[src/rtl/chameleon_flash_pkg.sv]
// rtl/chameleon_flash_pkg.sv - opcodes, geometry and state encoding for the SPI flash writer
package chameleon_flash_pkg;

    localparam logic [7:0] OP_WREN = 8'h06;
    localparam logic [7:0] OP_SE   = 8'h20;
    localparam logic [7:0] OP_PP   = 8'h02;
    localparam logic [7:0] OP_RDSR = 8'h05;

    localparam int SECTOR_BITS = 12;
    localparam int PAGE_BITS   = 8;

    typedef enum logic [3:0] {
        S_IDLE,
        S_WREN,
        S_ERASE,
        S_PROG,
        S_ADDR0,
        S_ADDR1,
        S_ADDR2,
        S_FETCH,
        S_SEND,
        S_GAP,
        S_POLL_CMD,
        S_POLL_RD,
        S_FINISH
    } state_t;

endpackage

[src/rtl/chameleon_toggle_port.sv]
// rtl/chameleon_toggle_port.sv - one req/ack toggle handshake endpoint
module chameleon_toggle_port (
    input  logic clk,
    input  logic reset,
    input  logic issue,
    input  logic ack,
    output logic req,
    output logic idle
);

    // Each issue flips req; the far side completes the transfer by copying req onto ack.
    always_ff @(posedge clk or posedge reset) begin
        if (reset) begin
            req <= 1'b0;
        end else if (issue) begin
            req <= ~req;
        end
    end

    assign idle = (req == ack);

endmodule

[src/rtl/chameleon_spi_flash_writer.sv]
// rtl/chameleon_spi_flash_writer.sv - programs buffer contents into SPI flash with erase and WIP polling
module chameleon_spi_flash_writer
    import chameleon_flash_pkg::*;
#(
    parameter int          a_bits     = 14,
    parameter logic [23:0] poll_limit = 24'd4_000_000,
    parameter int          cs_gap     = 8
) (
    input  logic              clk,
    input  logic              reset,
    input  logic              start,
    input  logic [15:0]       start_addr,
    input  logic [23:0]       flash_addr,
    input  logic [15:0]       amount,
    input  logic              erase_en,
    output logic              busy,
    output logic              done,
    output logic              error,
    output logic              cs_n,
    output logic              spi_req,
    input  logic              spi_ack,
    output logic [7:0]        spi_d,
    input  logic [7:0]        spi_q,
    output logic              req,
    input  logic              ack,
    output logic [a_bits-1:0] a,
    input  logic [7:0]        q
);

    localparam int GW = $clog2(cs_gap + 1);

    state_t      state, state_next, gap_next, gap_target;
    logic        wait_ack, spi_idle, buf_idle, spi_issue, buf_issue, spi_fin, buf_fin;
    logic        sending, fail_poll, is_erase, erase_pend, erase_en_r;
    logic [7:0]  spi_byte, data;
    logic [23:0] faddr, poll_cnt;
    logic [15:0] remaining;
    logic [GW-1:0] gap_cnt;
    logic        unused_bits;

    assign unused_bits = ^{spi_q[7:1], start_addr};

    chameleon_toggle_port u_spi_port (
        .clk   (clk),
        .reset (reset),
        .issue (spi_issue),
        .ack   (spi_ack),
        .req   (spi_req),
        .idle  (spi_idle)
    );

    chameleon_toggle_port u_buf_port (
        .clk   (clk),
        .reset (reset),
        .issue (buf_issue),
        .ack   (ack),
        .req   (req),
        .idle  (buf_idle)
    );

    assign spi_fin = wait_ack && spi_idle && (state != S_FETCH);
    assign buf_fin = wait_ack && buf_idle && (state == S_FETCH);
    assign busy    = (state != S_IDLE) && (state != S_FINISH);
    assign done    = (state == S_FINISH);

    // State register.
    always_ff @(posedge clk or posedge reset) begin
        if (reset) state <= S_IDLE;
        else       state <= state_next;
    end

    // Command sequencing: next state, byte to shift and handshake issue strobes.
    always_comb begin
        state_next = state;
        gap_target = gap_next;
        spi_byte   = 8'h00;
        sending    = 1'b0;
        buf_issue  = 1'b0;
        fail_poll  = 1'b0;
        case (state)
            S_IDLE: begin
                if (start) begin
                    if (amount == 16'd0 || (erase_en && flash_addr[SECTOR_BITS-1:0] != '0))
                        state_next = S_FINISH;
                    else
                        state_next = S_WREN;
                end
            end
            S_WREN: begin
                sending  = 1'b1;
                spi_byte = OP_WREN;
                if (spi_fin) begin
                    state_next = S_GAP;
                    gap_target = erase_pend ? S_ERASE : S_PROG;
                end
            end
            S_ERASE: begin
                sending  = 1'b1;
                spi_byte = OP_SE;
                if (spi_fin) state_next = S_ADDR0;
            end
            S_PROG: begin
                sending  = 1'b1;
                spi_byte = OP_PP;
                if (spi_fin) state_next = S_ADDR0;
            end
            S_ADDR0: begin
                sending  = 1'b1;
                spi_byte = faddr[23:16];
                if (spi_fin) state_next = S_ADDR1;
            end
            S_ADDR1: begin
                sending  = 1'b1;
                spi_byte = faddr[15:8];
                if (spi_fin) state_next = S_ADDR2;
            end
            S_ADDR2: begin
                sending  = 1'b1;
                spi_byte = faddr[7:0];
                if (spi_fin) begin
                    if (is_erase) begin
                        state_next = S_GAP;
                        gap_target = S_POLL_CMD;
                    end else begin
                        state_next = S_FETCH;
                    end
                end
            end
            S_FETCH: begin
                buf_issue = !wait_ack && buf_idle;
                if (buf_fin) state_next = S_SEND;
            end
            S_SEND: begin
                sending  = 1'b1;
                spi_byte = data;
                if (spi_fin) begin
                    // Burst closes on the last byte or when the page offset is about to wrap.
                    if (remaining == 16'd1 || faddr[PAGE_BITS-1:0] == '1) begin
                        state_next = S_GAP;
                        gap_target = S_POLL_CMD;
                    end else begin
                        state_next = S_FETCH;
                    end
                end
            end
            S_POLL_CMD: begin
                sending  = 1'b1;
                spi_byte = OP_RDSR;
                if (spi_fin) state_next = S_POLL_RD;
            end
            S_POLL_RD: begin
                sending  = 1'b1;
                spi_byte = 8'hFF;
                if (spi_fin) begin
                    if (!spi_q[0]) begin
                        state_next = S_GAP;
                        gap_target = (remaining == 16'd0) ? S_FINISH : S_WREN;
                    end else if (poll_cnt >= poll_limit) begin
                        state_next = S_FINISH;
                        fail_poll  = 1'b1;
                    end
                end
            end
            S_GAP: begin
                if (gap_cnt == '0) state_next = gap_next;
            end
            S_FINISH: state_next = S_IDLE;
            default:  state_next = S_IDLE;
        endcase
        spi_issue = sending && !wait_ack && spi_idle;
    end

    // Job registers, address/count stepping, chip select and status flags.
    always_ff @(posedge clk or posedge reset) begin
        if (reset) begin
            cs_n       <= 1'b1;
            error      <= 1'b0;
            spi_d      <= 8'h00;
            a          <= '0;
            wait_ack   <= 1'b0;
            faddr      <= '0;
            remaining  <= '0;
            erase_en_r <= 1'b0;
            erase_pend <= 1'b0;
            is_erase   <= 1'b0;
            data       <= 8'h00;
            poll_cnt   <= '0;
            gap_cnt    <= '0;
            gap_next   <= S_IDLE;
        end else begin
            cs_n <= (state_next == S_IDLE) || (state_next == S_GAP) || (state_next == S_FINISH);

            if (spi_issue || buf_issue) wait_ack <= 1'b1;
            else if (spi_fin || buf_fin) wait_ack <= 1'b0;

            if (spi_issue) spi_d <= spi_byte;
            if (buf_fin)   data  <= q;

            if (state == S_IDLE && start) begin
                faddr      <= flash_addr;
                a          <= start_addr[a_bits-1:0];
                remaining  <= amount;
                erase_en_r <= erase_en;
                erase_pend <= erase_en;
                error      <= (amount != 16'd0) && erase_en && (flash_addr[SECTOR_BITS-1:0] != '0);
            end

            if (state == S_ERASE) is_erase <= 1'b1;
            if (state == S_PROG)  is_erase <= 1'b0;

            if (state == S_SEND && spi_fin) begin
                faddr     <= faddr + 24'd1;
                a         <= a + a_bits'(1);
                remaining <= remaining - 16'd1;
                if (faddr[SECTOR_BITS-1:0] == '1) erase_pend <= erase_en_r;
            end

            if (state == S_POLL_CMD) poll_cnt <= '0;
            if (state == S_POLL_RD && spi_fin) begin
                if (spi_q[0]) poll_cnt <= poll_cnt + 24'd1;
                else if (is_erase) erase_pend <= 1'b0;
            end
            if (fail_poll) error <= 1'b1;

            if (state != S_GAP && state_next == S_GAP) begin
                gap_cnt  <= GW'(cs_gap - 1);
                gap_next <= gap_target;
            end else if (state == S_GAP) begin
                gap_cnt <= gap_cnt - GW'(1);
            end
        end
    end

endmodule

[config.mk]
export PLATFORM = asap7
export DESIGN_NAME = chameleon_spi_flash_writer
export DESIGN_NICKNAME = d
export VERILOG_FILES = /design/src/rtl/chameleon_flash_pkg.sv /design/src/rtl/chameleon_toggle_port.sv /design/src/rtl/chameleon_spi_flash_writer.sv
export SDC_FILE = /design/constraint.sdc
export NUM_CORES = 1
export LEC_CHECK = 0
export BUFFER_PORTS_ARGS = -buffer_cell BUFx2_ASAP7_75t_R
export CORE_MARGIN = 1
export CORE_UTILIZATION = 40
export CORNER = BC
export DETAILED_ROUTE_END_ITERATION = 8
export MAX_ROUTING_LAYER = M5
export PLACE_DENSITY = 0.71
export SETUP_SLACK_MARGIN = 10.0
export SYNTH_ARGS = -nofsm -noshare
export SYNTH_HDL_FRONTEND = slang
export SYNTH_HIERARCHICAL = 1
export SYNTH_MINIMUM_KEEP_SIZE = 0
export SYNTH_SLANG_ARGS = --single-unit
export TNS_END_PERCENT = 20
[constraint.sdc]
# times in ps, capacitances in fF
create_clock -name clk -period 895 [get_ports clk]
set_input_delay 268.5 -clock clk [delete_from_list [all_inputs] [get_ports clk]]
set_output_delay 268.5 -clock clk [all_outputs]
set_load 3 [all_outputs]
==> results of run 1 <==
-- metal layers --
layer / GRT usage / vias to the layer above / wire [um]
M1: - / 3016 / -
M2: 0.210 / 4487 / 883
M3: 0.172 / 520 / 1140
M4: 0.0221 / 61 / 228
M5: 0.0192 / 0 / 53
M6: - / 0 / 0
M7: - / - / 0
-- sequential cells by signal, indices dropped and copies added (netlist names), 4 cells and up --
register,cells
faddr,24
poll_cnt,24
remaining,16
a,14
data,8
spi_d,8
gap_cnt,4
gap_next,4
state,4
-- power breakdown --
| part | switching, mW | internal, mW | total, mW | leakage [nW] |
|---|---|---|---|---|
| clock network | 0.0849 | 0.145 | 0.230 | 4.69 |
| logic | 0.195 | 0.211 | 0.407 | 42.0 |
| registers | 0.0983 | 0.277 | 0.375 | 12.9 |
-- cell families after synthesis --
logic type	count (synthesis)
and+or+nand+nor	251
AOI/OAI and AO/OA	238
buffers and inverters	158
DFF	114
xor gates and xnor gates	8
other	3
-- cell usage after synthesis, drive strengths merged --
master,instances,share of area
AO31,1,0.0023
AND2,21,0.018
AOI21,19,0.022
OA211,22,0.025
AO222,2,0.0034
AND3,49,0.042
TIEHI,3,0.0013
OAI21,15,0.017
OR2,14,0.012
AND4,15,0.015
BUF,42,0.031
XOR2,4,0.0066
OA21,35,0.035
AO211,1,0.0023
AO22,1,0.0013
OR5,11,0.013
DFFASRHQN,114,0.42
XNOR2,4,0.0066
OAI22,8,0.011
OR4,30,0.030
INV,116,0.050
AO21,88,0.075
OA222,6,0.010
NAND2,29,0.025
AND5,4,0.0046
OR3,46,0.039
AOI211,3,0.0051
OA22,3,0.0043
NOR2,32,0.027
AOI22,1,0.0014
AO221,15,0.021
AO32,18,0.021
-- through the flow --
stage | cell area [um^2] | instances | power (mW)
6_report | 120 | 1088 | 1.01
4_1_cts | 120 | 1088 | 1.01
5_1_grt | 120 | 1088 | 1.04
2_1_floorplan | 107 | 883 | 0.721
3_5_place_dp | 115 | 1056 | 0.783
3_3_place_gp | 115 | 1056 | 0.779
-- worst max-delay path by stage --
stage	slack, ps	cells after the start	startpoint	to
2_1_floorplan	334	1	reset	cs_n$_DFF_PP1_
3_3_place_gp	331	9	spi_ack	gap_next[3]$_DFFE_PP0P_
3_5_place_dp	331	10	spi_ack	erase_pend$_DFF_PP0_
4_1_cts	372	5	state[3]$_DFF_PP0_	busy
5_1_grt	361	5	state[3]$_DFF_PP0_	busy
6_report	372	5	state[3]$_DFF_PP0_	busy
-- worst max-delay path: cells and delay by family (launching register included) --
family	cells	cell delay, ps
AOI/OAI and AO/OA	2	47
buffers and inverters	3	59
DFF	1	84
-- cell type report --
cell class	count	share of cell area
clock inverters	6	0.00438
clock buffers	26	0.0388
well taps	116	0.0282
flip-flops and latches	114	0.360
tie cells	114	0.0416
inverters	116	0.0424
repair buffers	99	0.0606
multi-input cells	497	0.424
==> run_results.csv, run 1 <==
group,metric,value,unit
yosys,syn-cell-area,102,um^2
routing,first_pass_iters,4,
worst_hold_path,hold_end,"spi_d[5]$_DFFE_PP0P_",
worst_hold_path,holdCritStartpoint,"spi_d[5]$_DFFE_PP0P_",
routing,avgViaCountPerCell,7.43,
critical_path,startpoint_type,"flip-flop",
critical_path,r2r_slack,486,ps
critical_path,timing.rr.start,"state[0]$_DFF_PP0_",
critical_path,reg2reg_depth,8,
power,ir_drop,2.26,mV
place,place.gp.congestion,0.589,
yosys,synthSimpleGateAreaFrac,0.225,
clocking,cts_made_buffers,17,
routing,drc,0,
routing,ant_nets,0,
global_routing,overflow,0,
critical_path,crit_type,"flip-flop to primary output",
power,p_leak,59.6,nW
sta,tightest_slew,208,ps
final_layout,final_common_cell,"INVx1",
place,portBuffers,96,
routing,drt-wirelength-per-cell,2.11,um
sta,period_minus_slack,523,ps
routing,vias,8084,
sta,slew_headroom,0.351,
final_layout,diodes,0,
critical_path,endpoint_kind,"primary output",
floorplan,initial_core_util,0.410,
global_routing,grt_first_pass_wirelength,3630,um
routing,drt-initial-drc-count,265,
critical_path,worstPathRequired,627,ps
sta,fin_tns_setup,0,ps
global_routing,grt_usage,0.113,
critical_path,path_cells,"INVx1 -> OA211x2 -> OA21x2 -> INVx1 -> BUFx2",
critical_path,cpMostUsedCell,"INVx1",
sta,hold_slack,39.4,ps
place,hpwl,1650,um
routing,wl,2300,um
place,preCtsSetupSlack,331,ps
floorplan,num_io_pins,106,
clocking,htreeDepth,4,
yosys,yosysUniqueCellTypes,37,
final_layout,drive_above_1_share,0.250,
sta,worst_slack,372,ps
worst_hold_path,hold_depth,1,
critical_path,crit_fanout,19,
sta,fmax,1910,MHz
yosys,syn_area_per_cell,0.133,um^2
yosys,synth_compound_area_frac,0.258,
yosys,yosysWarnings,34,
critical_path,critPathSlowestCell,"DFFASRHQNx1",
worst_hold_path,min_path_type,"flip-flop to flip-flop",
clocking,cts.sinks,114,
critical_path,cp.arrival,254,ps
final_layout,seq_area,43.2,um^2
yosys,synth_comb_area_leader,"compound AO/OA/AOI/OAI gates",
sta,period_share,0.584,
floorplan,design.die.area,324,um^2
yosys,synthCells,772,
sta,rsz0062_at_grt,"false",
clocking,post-cts-setup-buffer-count,0,
floorplan,die_h,18.0,um
final_layout,layout_common_cells,"INVx1 (115), DFFASRHQNx1 (114), TIEHIx1 (114)",
clocking,cts_tree,"built",
status,status,"completed",
sta,skew,4.59,ps
critical_path,timing.rr.end,"gap_next[3]$_DFFE_PP0P_",
clocking,post_cts_resized,0,
global_routing,grt_max_degree,61,
sta,slew_viol_final,0,
clocking,clock_latency,63,ps
critical_path,slowest_delay,84,ps
job,maxCapViolations,0,
final_layout,final_nets,1037,
final_layout,final_core_util,0.481,
clocking,cts_hold_repair.buffers,0,
power,pwr_density_cell,8440,nW/um^2
final_layout,num-fill-cells,1301,
yosys,ys_ff_latch,114,
yosys,synth-xor-area-share,0.0131,
sta,setup_viol_count_final,0,
yosys,synth_fa_ha_area_frac,0,
clocking,clockBufferDepth,2,
floorplan,fp.dieW,18.0,um
floorplan,rows,58,
final_layout,multi_input_area,50.8,um^2
clocking,clkTransAtPathRegs,11,ps
global_routing,grt_pass1_vias,7263,
yosys,seq_area_frac_synth,0.422,
clocking,cts-root-buf,"BUFx4",
floorplan,fp.coreArea,249,um^2
sta,hold_violations,0,
final_layout,area_delta_synth_final,17.2,%
No activity file was read; power rests on OpenSTA's default activity.
==> inputs of run 2 (changes only) <==
--- a/config.mk
+++ b/config.mk
@@ -11,7 +11,7 @@
 export CORNER = BC
 export DETAILED_ROUTE_END_ITERATION = 8
 export MAX_ROUTING_LAYER = M5
-export PLACE_DENSITY = 0.71
+export PLACE_DENSITY = 0.73
 export SETUP_SLACK_MARGIN = 10.0
 export SYNTH_ARGS = -nofsm -noshare
 export SYNTH_HDL_FRONTEND = slang
==> constraint.sdc (replaced) <==
# times in ps, capacitances in fF
create_clock -name clk -period 440 [get_ports clk]
set_input_delay 132 -clock clk [delete_from_list [all_inputs] [get_ports clk]]
set_output_delay 132 -clock clk [all_outputs]
set_load 3 [all_outputs]
==> run 2 against run 1 <==
  * Core utilization grew 0.41 points
  * Sequential share of layout area shrank 0.30 points
  * Die area is the same
  * Final cell count grew 0.83%
  * Count of clock-buffer cells in the layout shrank 7
  * Non-clock buffer count grew 9
  * Combinational power grew 110%
  * Setup slack lost 310 ps
  * Register-to-register slack lost 420 ps
  * Clock skew shrank 0.41 ps
  * Sequential power grew 100%
  * Via count grew 1.3%
  * Largest cell class unchanged
  * Highest routed layer unchanged
==> run_results.csv, run 2 (synthesized netlist as in run 1, its figures left out) <==
group,metric,value,unit
final_layout,final_nets,1046,
floorplan,fp.coreArea,249,um^2
sta,slew_headroom,0.577,
clocking,post_cts_resized,0,
global_routing,grt_pass1_vias,7338,
clocking,cts_hold_repair.buffers,0,
sta,skew,4.18,ps
sta,period_share,0.850,
routing,m3WireLength,1150,um
floorplan,rows,58,
sta,fmax,2670,MHz
clocking,cts_made_buffers,17,
floorplan,initial_core_util,0.410,
final_layout,largestRegisters,"faddr (24), poll_cnt (24), remaining (16)",
routing,avgViaCountPerCell,7.47,
routing,first_pass_iters,4,
critical_path,timing.rr.start,"state[0]$_DFF_PP0_",
sta,rsz0062_at_grt,"false",
clocking,cts_tree,"built",
critical_path,r2r_slack,66,ps
routing,wl,2310,um
routing,drt-initial-drc-count,276,
sta,setup_viol_count_final,0,
critical_path,startpoint_type,"flip-flop",
critical_path,critPathSlowestCell,"DFFASRHQNx1",
routing,top_layer,"M5",
final_layout,diodes,0,
sta,fin_tns_setup,0,ps
clocking,cts.sinks,114,
routing,vias,8190,
sta,period_minus_slack,374,ps
floorplan,fp.dieW,18.0,um
final_layout,drive_above_1_share,0.257,
critical_path,cpMostUsedCell,"OR4x1",
sta,tightest_slew,135,ps
critical_path,path_cells,"INVx1 -> AND3x1 -> OR4x1 -> NOR2x1 -> OR4x1 -> OR5x1 -> NAND2x1 -> OA21x2",
critical_path,crit_type,"flip-flop to flip-flop",
worst_hold_path,min_path_type,"flip-flop to flip-flop",
critical_path,critPathTopFamily,"simple AND/OR/NAND/NOR gates",
critical_path,crit_cells,8,
place,portBuffers,96,
sta,hold_slack,40.1,ps
global_routing,grt_usage,0.114,
sta,slew_viol_final,0,
critical_path,cp.arrival,420,ps
clocking,clockBufferDepth,2,
critical_path,crit_fanout,17,
clocking,htreeDepth,4,
power,ir_drop,4.51,mV
routing,ant_nets,0,
global_routing,grt_first_pass_wirelength,3690,um
final_layout,final_common_cell,"INVx1",
critical_path,critPathCapture,"gap_next[2]$_DFFE_PP0P_",
final_layout,instances_no_fill,1097,
critical_path,reg2reg_depth,8,
clocking,clkTransAtPathRegs,11,ps
routing,drt-wirelength-per-cell,2.11,um
critical_path,timing.rr.end,"gap_next[2]$_DFFE_PP0P_",
floorplan,num_io_pins,106,
critical_path,path_buf_inv,1,
critical_path,slowest_delay,77,ps
power,p_leak,61.1,nW
routing,wl_m2,891,um
power,pwr_density_cell,17000,nW/um^2
clocking,post-cts-setup-buffer-count,0,
floorplan,design.die.area,324,um^2
sta,hold_violations,0,
global_routing,grt_max_degree,59,
routing,dr_wl_m4,217,um
critical_path,endpoint_kind,"flip-flop",
place,dp_cells,1065,
place,post_dp_cell_area,116,um^2
critical_path,worstPathRequired,486,ps
routing,drc,0,
global_routing,overflow,0,
clocking,clock_latency,62,ps
final_layout,layout_common_cells,"INVx1 (115), DFFASRHQNx1 (114), TIEHIx1 (114)",
status,status,"completed",
job,maxCapViolations,0,
clocking,cts-root-buf,"BUFx4",
final_layout,stdcell_area,121,um^2
critical_path,startpoint,"state[0]$_DFF_PP0_",
place,place.gp.congestion,0.597,
place,hpwl,1680,um
final_layout,area_delta_synth_final,18.2,%
floorplan,die_h,18.0,um
==> run 2: layout make-up <==
cell class | instances | area (um^2)
Multi-Input combinational cell | 497 | 50.8
Timing Repair Buffer | 108 | 8.22
Clock inverter | 13 | 1.40
Tie cell | 114 | 4.99
Sequential cell | 114 | 43.2
Fill cell | 1302 | 129
Inverter | 116 | 5.09
Clock buffer | 19 | 3.83
Tap cell | 116 | 3.38
==> run 2: worst register-to-register path: stages, from the launching register on <==
cell and delay [ps]:
DFFASRHQNx1 77, INVx1 48, AND3x1 53, OR4x1 25, NOR2x1 13, OR4x1 37
OR5x1 65, NAND2x1 21, OA21x2 18
==> run 2: layer usage <==
metal  track usage  vias up
M5          0.0205        0
M1               -     3036
M2           0.214     4560
M6               -        0
M4          0.0209       64
M7               -        -
M3           0.172      530
==> run 2: how the worst min path moves through the flow <==
stage	slack [ps]	from	endpoint	cells past startpoint
after floorplan	38	spi_d[2]$_DFFE_PP0P_	spi_d[2]$_DFFE_PP0P_	1
after global placement	39	spi_d[0]$_DFFE_PP0P_	spi_d[0]$_DFFE_PP0P_	1
after detailed placement	40	spi_d[0]$_DFFE_PP0P_	spi_d[0]$_DFFE_PP0P_	1
after CTS	40	spi_d[0]$_DFFE_PP0P_	spi_d[0]$_DFFE_PP0P_	1
after global routing	41	spi_d[0]$_DFFE_PP0P_	spi_d[0]$_DFFE_PP0P_	1
final	40	spi_d[0]$_DFFE_PP0P_	spi_d[0]$_DFFE_PP0P_	1
==> run 2: stage by stage <==
step,power (mW),setup WS [ps],util
final,2.05,66.1,0.485
after global routing,2.12,56.7,0.485
after CTS,2.05,70.9,0.485
after detailed placement,1.60,28.2,0.464
after global placement,1.59,31.4,0.464
after floorplan,1.47,15.8,-
==> run 2: report_power, final <==
group | total, mW | internal, mW | switching (mW)
clock | 0.458 | 0.264 | 0.194
sequential | 0.755 | 0.563 | 0.193
combinational | 0.840 | 0.433 | 0.407
total | 2.05 | 1.26 | 0.794
==> inputs of run 3 (changes only) <==
==> constraint.sdc (replaced) <==
# times in ps, capacitances in fF
create_clock -name clk -period 330 [get_ports clk]
set_input_delay 99 -clock clk [delete_from_list [all_inputs] [get_ports clk]]
set_output_delay 99 -clock clk [all_outputs]
set_load 3 [all_outputs]
==> run 3 against run 2 <==
  * Worst hold slack worse by 3.9 ps
  * Clock power up 40%
  * Core utilization up 1.4 points
  * Final cell count up 3.1%
==> run_results.csv, run 3 (synthesized netlist as in run 1, its figures left out) <==
group,metric,value,unit
routing,wl,2330,um
critical_path,startpoint_type,"flip-flop",
sta,tightest_slew,114,ps
final_layout,final_common_cell,"INVx1",
sta,rsz0062_at_grt,"false",
critical_path,endpoint_kind,"primary output",
clocking,clockBufferDepth,2,
final_layout,largestRegisters,"faddr (24), poll_cnt (24), remaining (16)",
floorplan,fp.dieW,18.0,um
final_layout,final_nets,1082,
final_layout,num-fill-cells,1272,
floorplan,num_io_pins,106,
final_layout,stdcell_area,124,um^2
final_layout,multi_input_area,50.8,um^2
global_routing,grt_max_degree,59,
power,internal_power,1.80,mW
final_layout,area_delta_synth_final,21.4,%
routing,vias,8329,
clocking,post_cts_resized,0,
final_layout,instances_no_fill,1131,
routing,drt-initial-drc-count,279,
clocking,clkTransAtPathRegs,11,ps
sta,period_minus_slack,311,ps
critical_path,crit_type,"flip-flop to primary output",
power,p_sw,1.05,mW
global_routing,grt_usage,0.113,
clocking,htreeDepth,4,
routing,avgViaCountPerCell,7.36,
floorplan,fp.coreArea,249,um^2
critical_path,worstPathRequired,231,ps
clocking,cts.sinks,114,
sta,hold_violations,0,
place,place.gp.congestion,0.592,
final_layout,seq_area,43.2,um^2
clocking,cts_hold_repair.buffers,0,
power,pwr_density_cell,22900,nW/um^2
floorplan,rows,58,
place,hpwl,1720,um
clocking,cts_tree,"built",
sta,slew_viol_final,0,
power,p_leak,65.9,nW
global_routing,grt_pass1_vias,7397,
global_routing,overflow,0,
worst_hold_path,min_path_type,"input pin to asynchronous set/reset pin",
clocking,clock_latency,62,ps
sta,skew,4.78,ps
global_routing,grt_first_pass_wirelength,3670,um
routing,drt-wirelength-per-cell,2.06,um
final_layout,drive_above_1_share,0.283,
status,status,"completed",
critical_path,crit_fanout,12,
final_layout,layout_common_cells,"INVx1 (115), DFFASRHQNx1 (114), TIEHIx1 (114)",
power,seqPwrFrac,0.343,
floorplan,initial_core_util,0.410,
power,p_clk_frac,0.225,
floorplan,die_h,18.0,um
clocking,cts_made_buffers,17,
clocking,post-cts-setup-buffer-count,0,
clocking,cts-root-buf,"BUFx4",
routing,drc,0,
sta,worst_slack,19.1,ps
place,portBuffers,96,
sta,period_share,0.942,
sta,setup_viol_count_final,0,
power,combPwrFrac,0.432,
place,dp_cells,1098,
power,switching_share,0.368,
critical_path,cp.arrival,212,ps
final_layout,diodes,0,
routing,first_pass_iters,4,
sta,fmax,3220,MHz
floorplan,design.die.area,324,um^2
routing,ant_nets,0,
power,ir_drop,7.61,mV
sta,slew_headroom,0.645,
place,preCtsSetupSlack,-11.7,ps
place,post_dp_cell_area,119,um^2
job,maxCapViolations,0,
==> run 3: changes by cell type in the layout (fill, tap and decap cells not counted), sizes merged <==
cell	change
INV	-6
BUF	+41
CKINVDC	-1
==> run 3: power by group through the flow <==
stage | registers [mW] | clock network [mW] | logic [mW]
global route | 0.989 | 0.661 | 1.28
CTS | 0.975 | 0.643 | 1.22
global placement | 0.980 | 0 | 1.20
detailed placement | 0.982 | 0 | 1.21
finish | 0.974 | 0.641 | 1.23
floorplan | 0.943 | 0 | 1.01
==> run 3: routing by layer <==
layer / up-vias / global-route usage / wire length, um
M6: 0 / - / 0
M3: 557 / 0.173 / 1160
M4: 60 / 0.0255 / 253
M1: 3105 / - / -
M2: 4607 / 0.209 / 874
M5: 0 / 0.0166 / 43
M7: - / - / 0
==> run 3: critical path, stage by stage (launching register included) <==
cell and delay [ps]:
DFFASRHQNx1 54, BUFx3 28, OA211x2 31, OA21x2 13, INVx1 6, BUFx2 16
==> run 3: final timing paths <==
kind                            cells past startpoint                         end                   from  slack (ps)
worst max-delay path                                5                        busy     state[1]$_DFF_PP0_          19
worst min-delay path                                2  u_spi_port/req$_DFFE_PP0P_                  reset          36
worst max register to register                      8      poll_cnt[23]$_DFF_PP0_  poll_cnt[2]$_DFF_PP0_          21
worst min register to register                      1        spi_d[0]$_DFFE_PP0P_   spi_d[0]$_DFFE_PP0P_          40
max in group asynchronous                           3    remaining[9]$_DFFE_PP0P_                  reset         183
min in group clk                                    1        spi_d[0]$_DFFE_PP0P_   spi_d[0]$_DFFE_PP0P_          40
==> run 3: per-stage QoR <==
stage                     total power, mW   util  TNS [ps]  hold WS [ps]
final                                2.84  0.498         0          36.2
after global routing                 2.93  0.498         0          34.9
after CTS                            2.83  0.497         0          36.7
after detailed placement             2.19  0.476     -65.3          39.9
after global placement               2.18  0.476     -51.9          39.6
after floorplan                      1.96      -     -5.51          38.0
==> run 3: area by class of cell <==
cell class | count | area share
inverters | 116 | 0.0409
multi-input cells | 497 | 0.409
flip-flops and latches | 114 | 0.348
clock buffers | 24 | 0.0384
tie cells | 114 | 0.0401
repair buffers | 144 | 0.0924
clock inverters | 6 | 0.00411
well taps | 116 | 0.0272
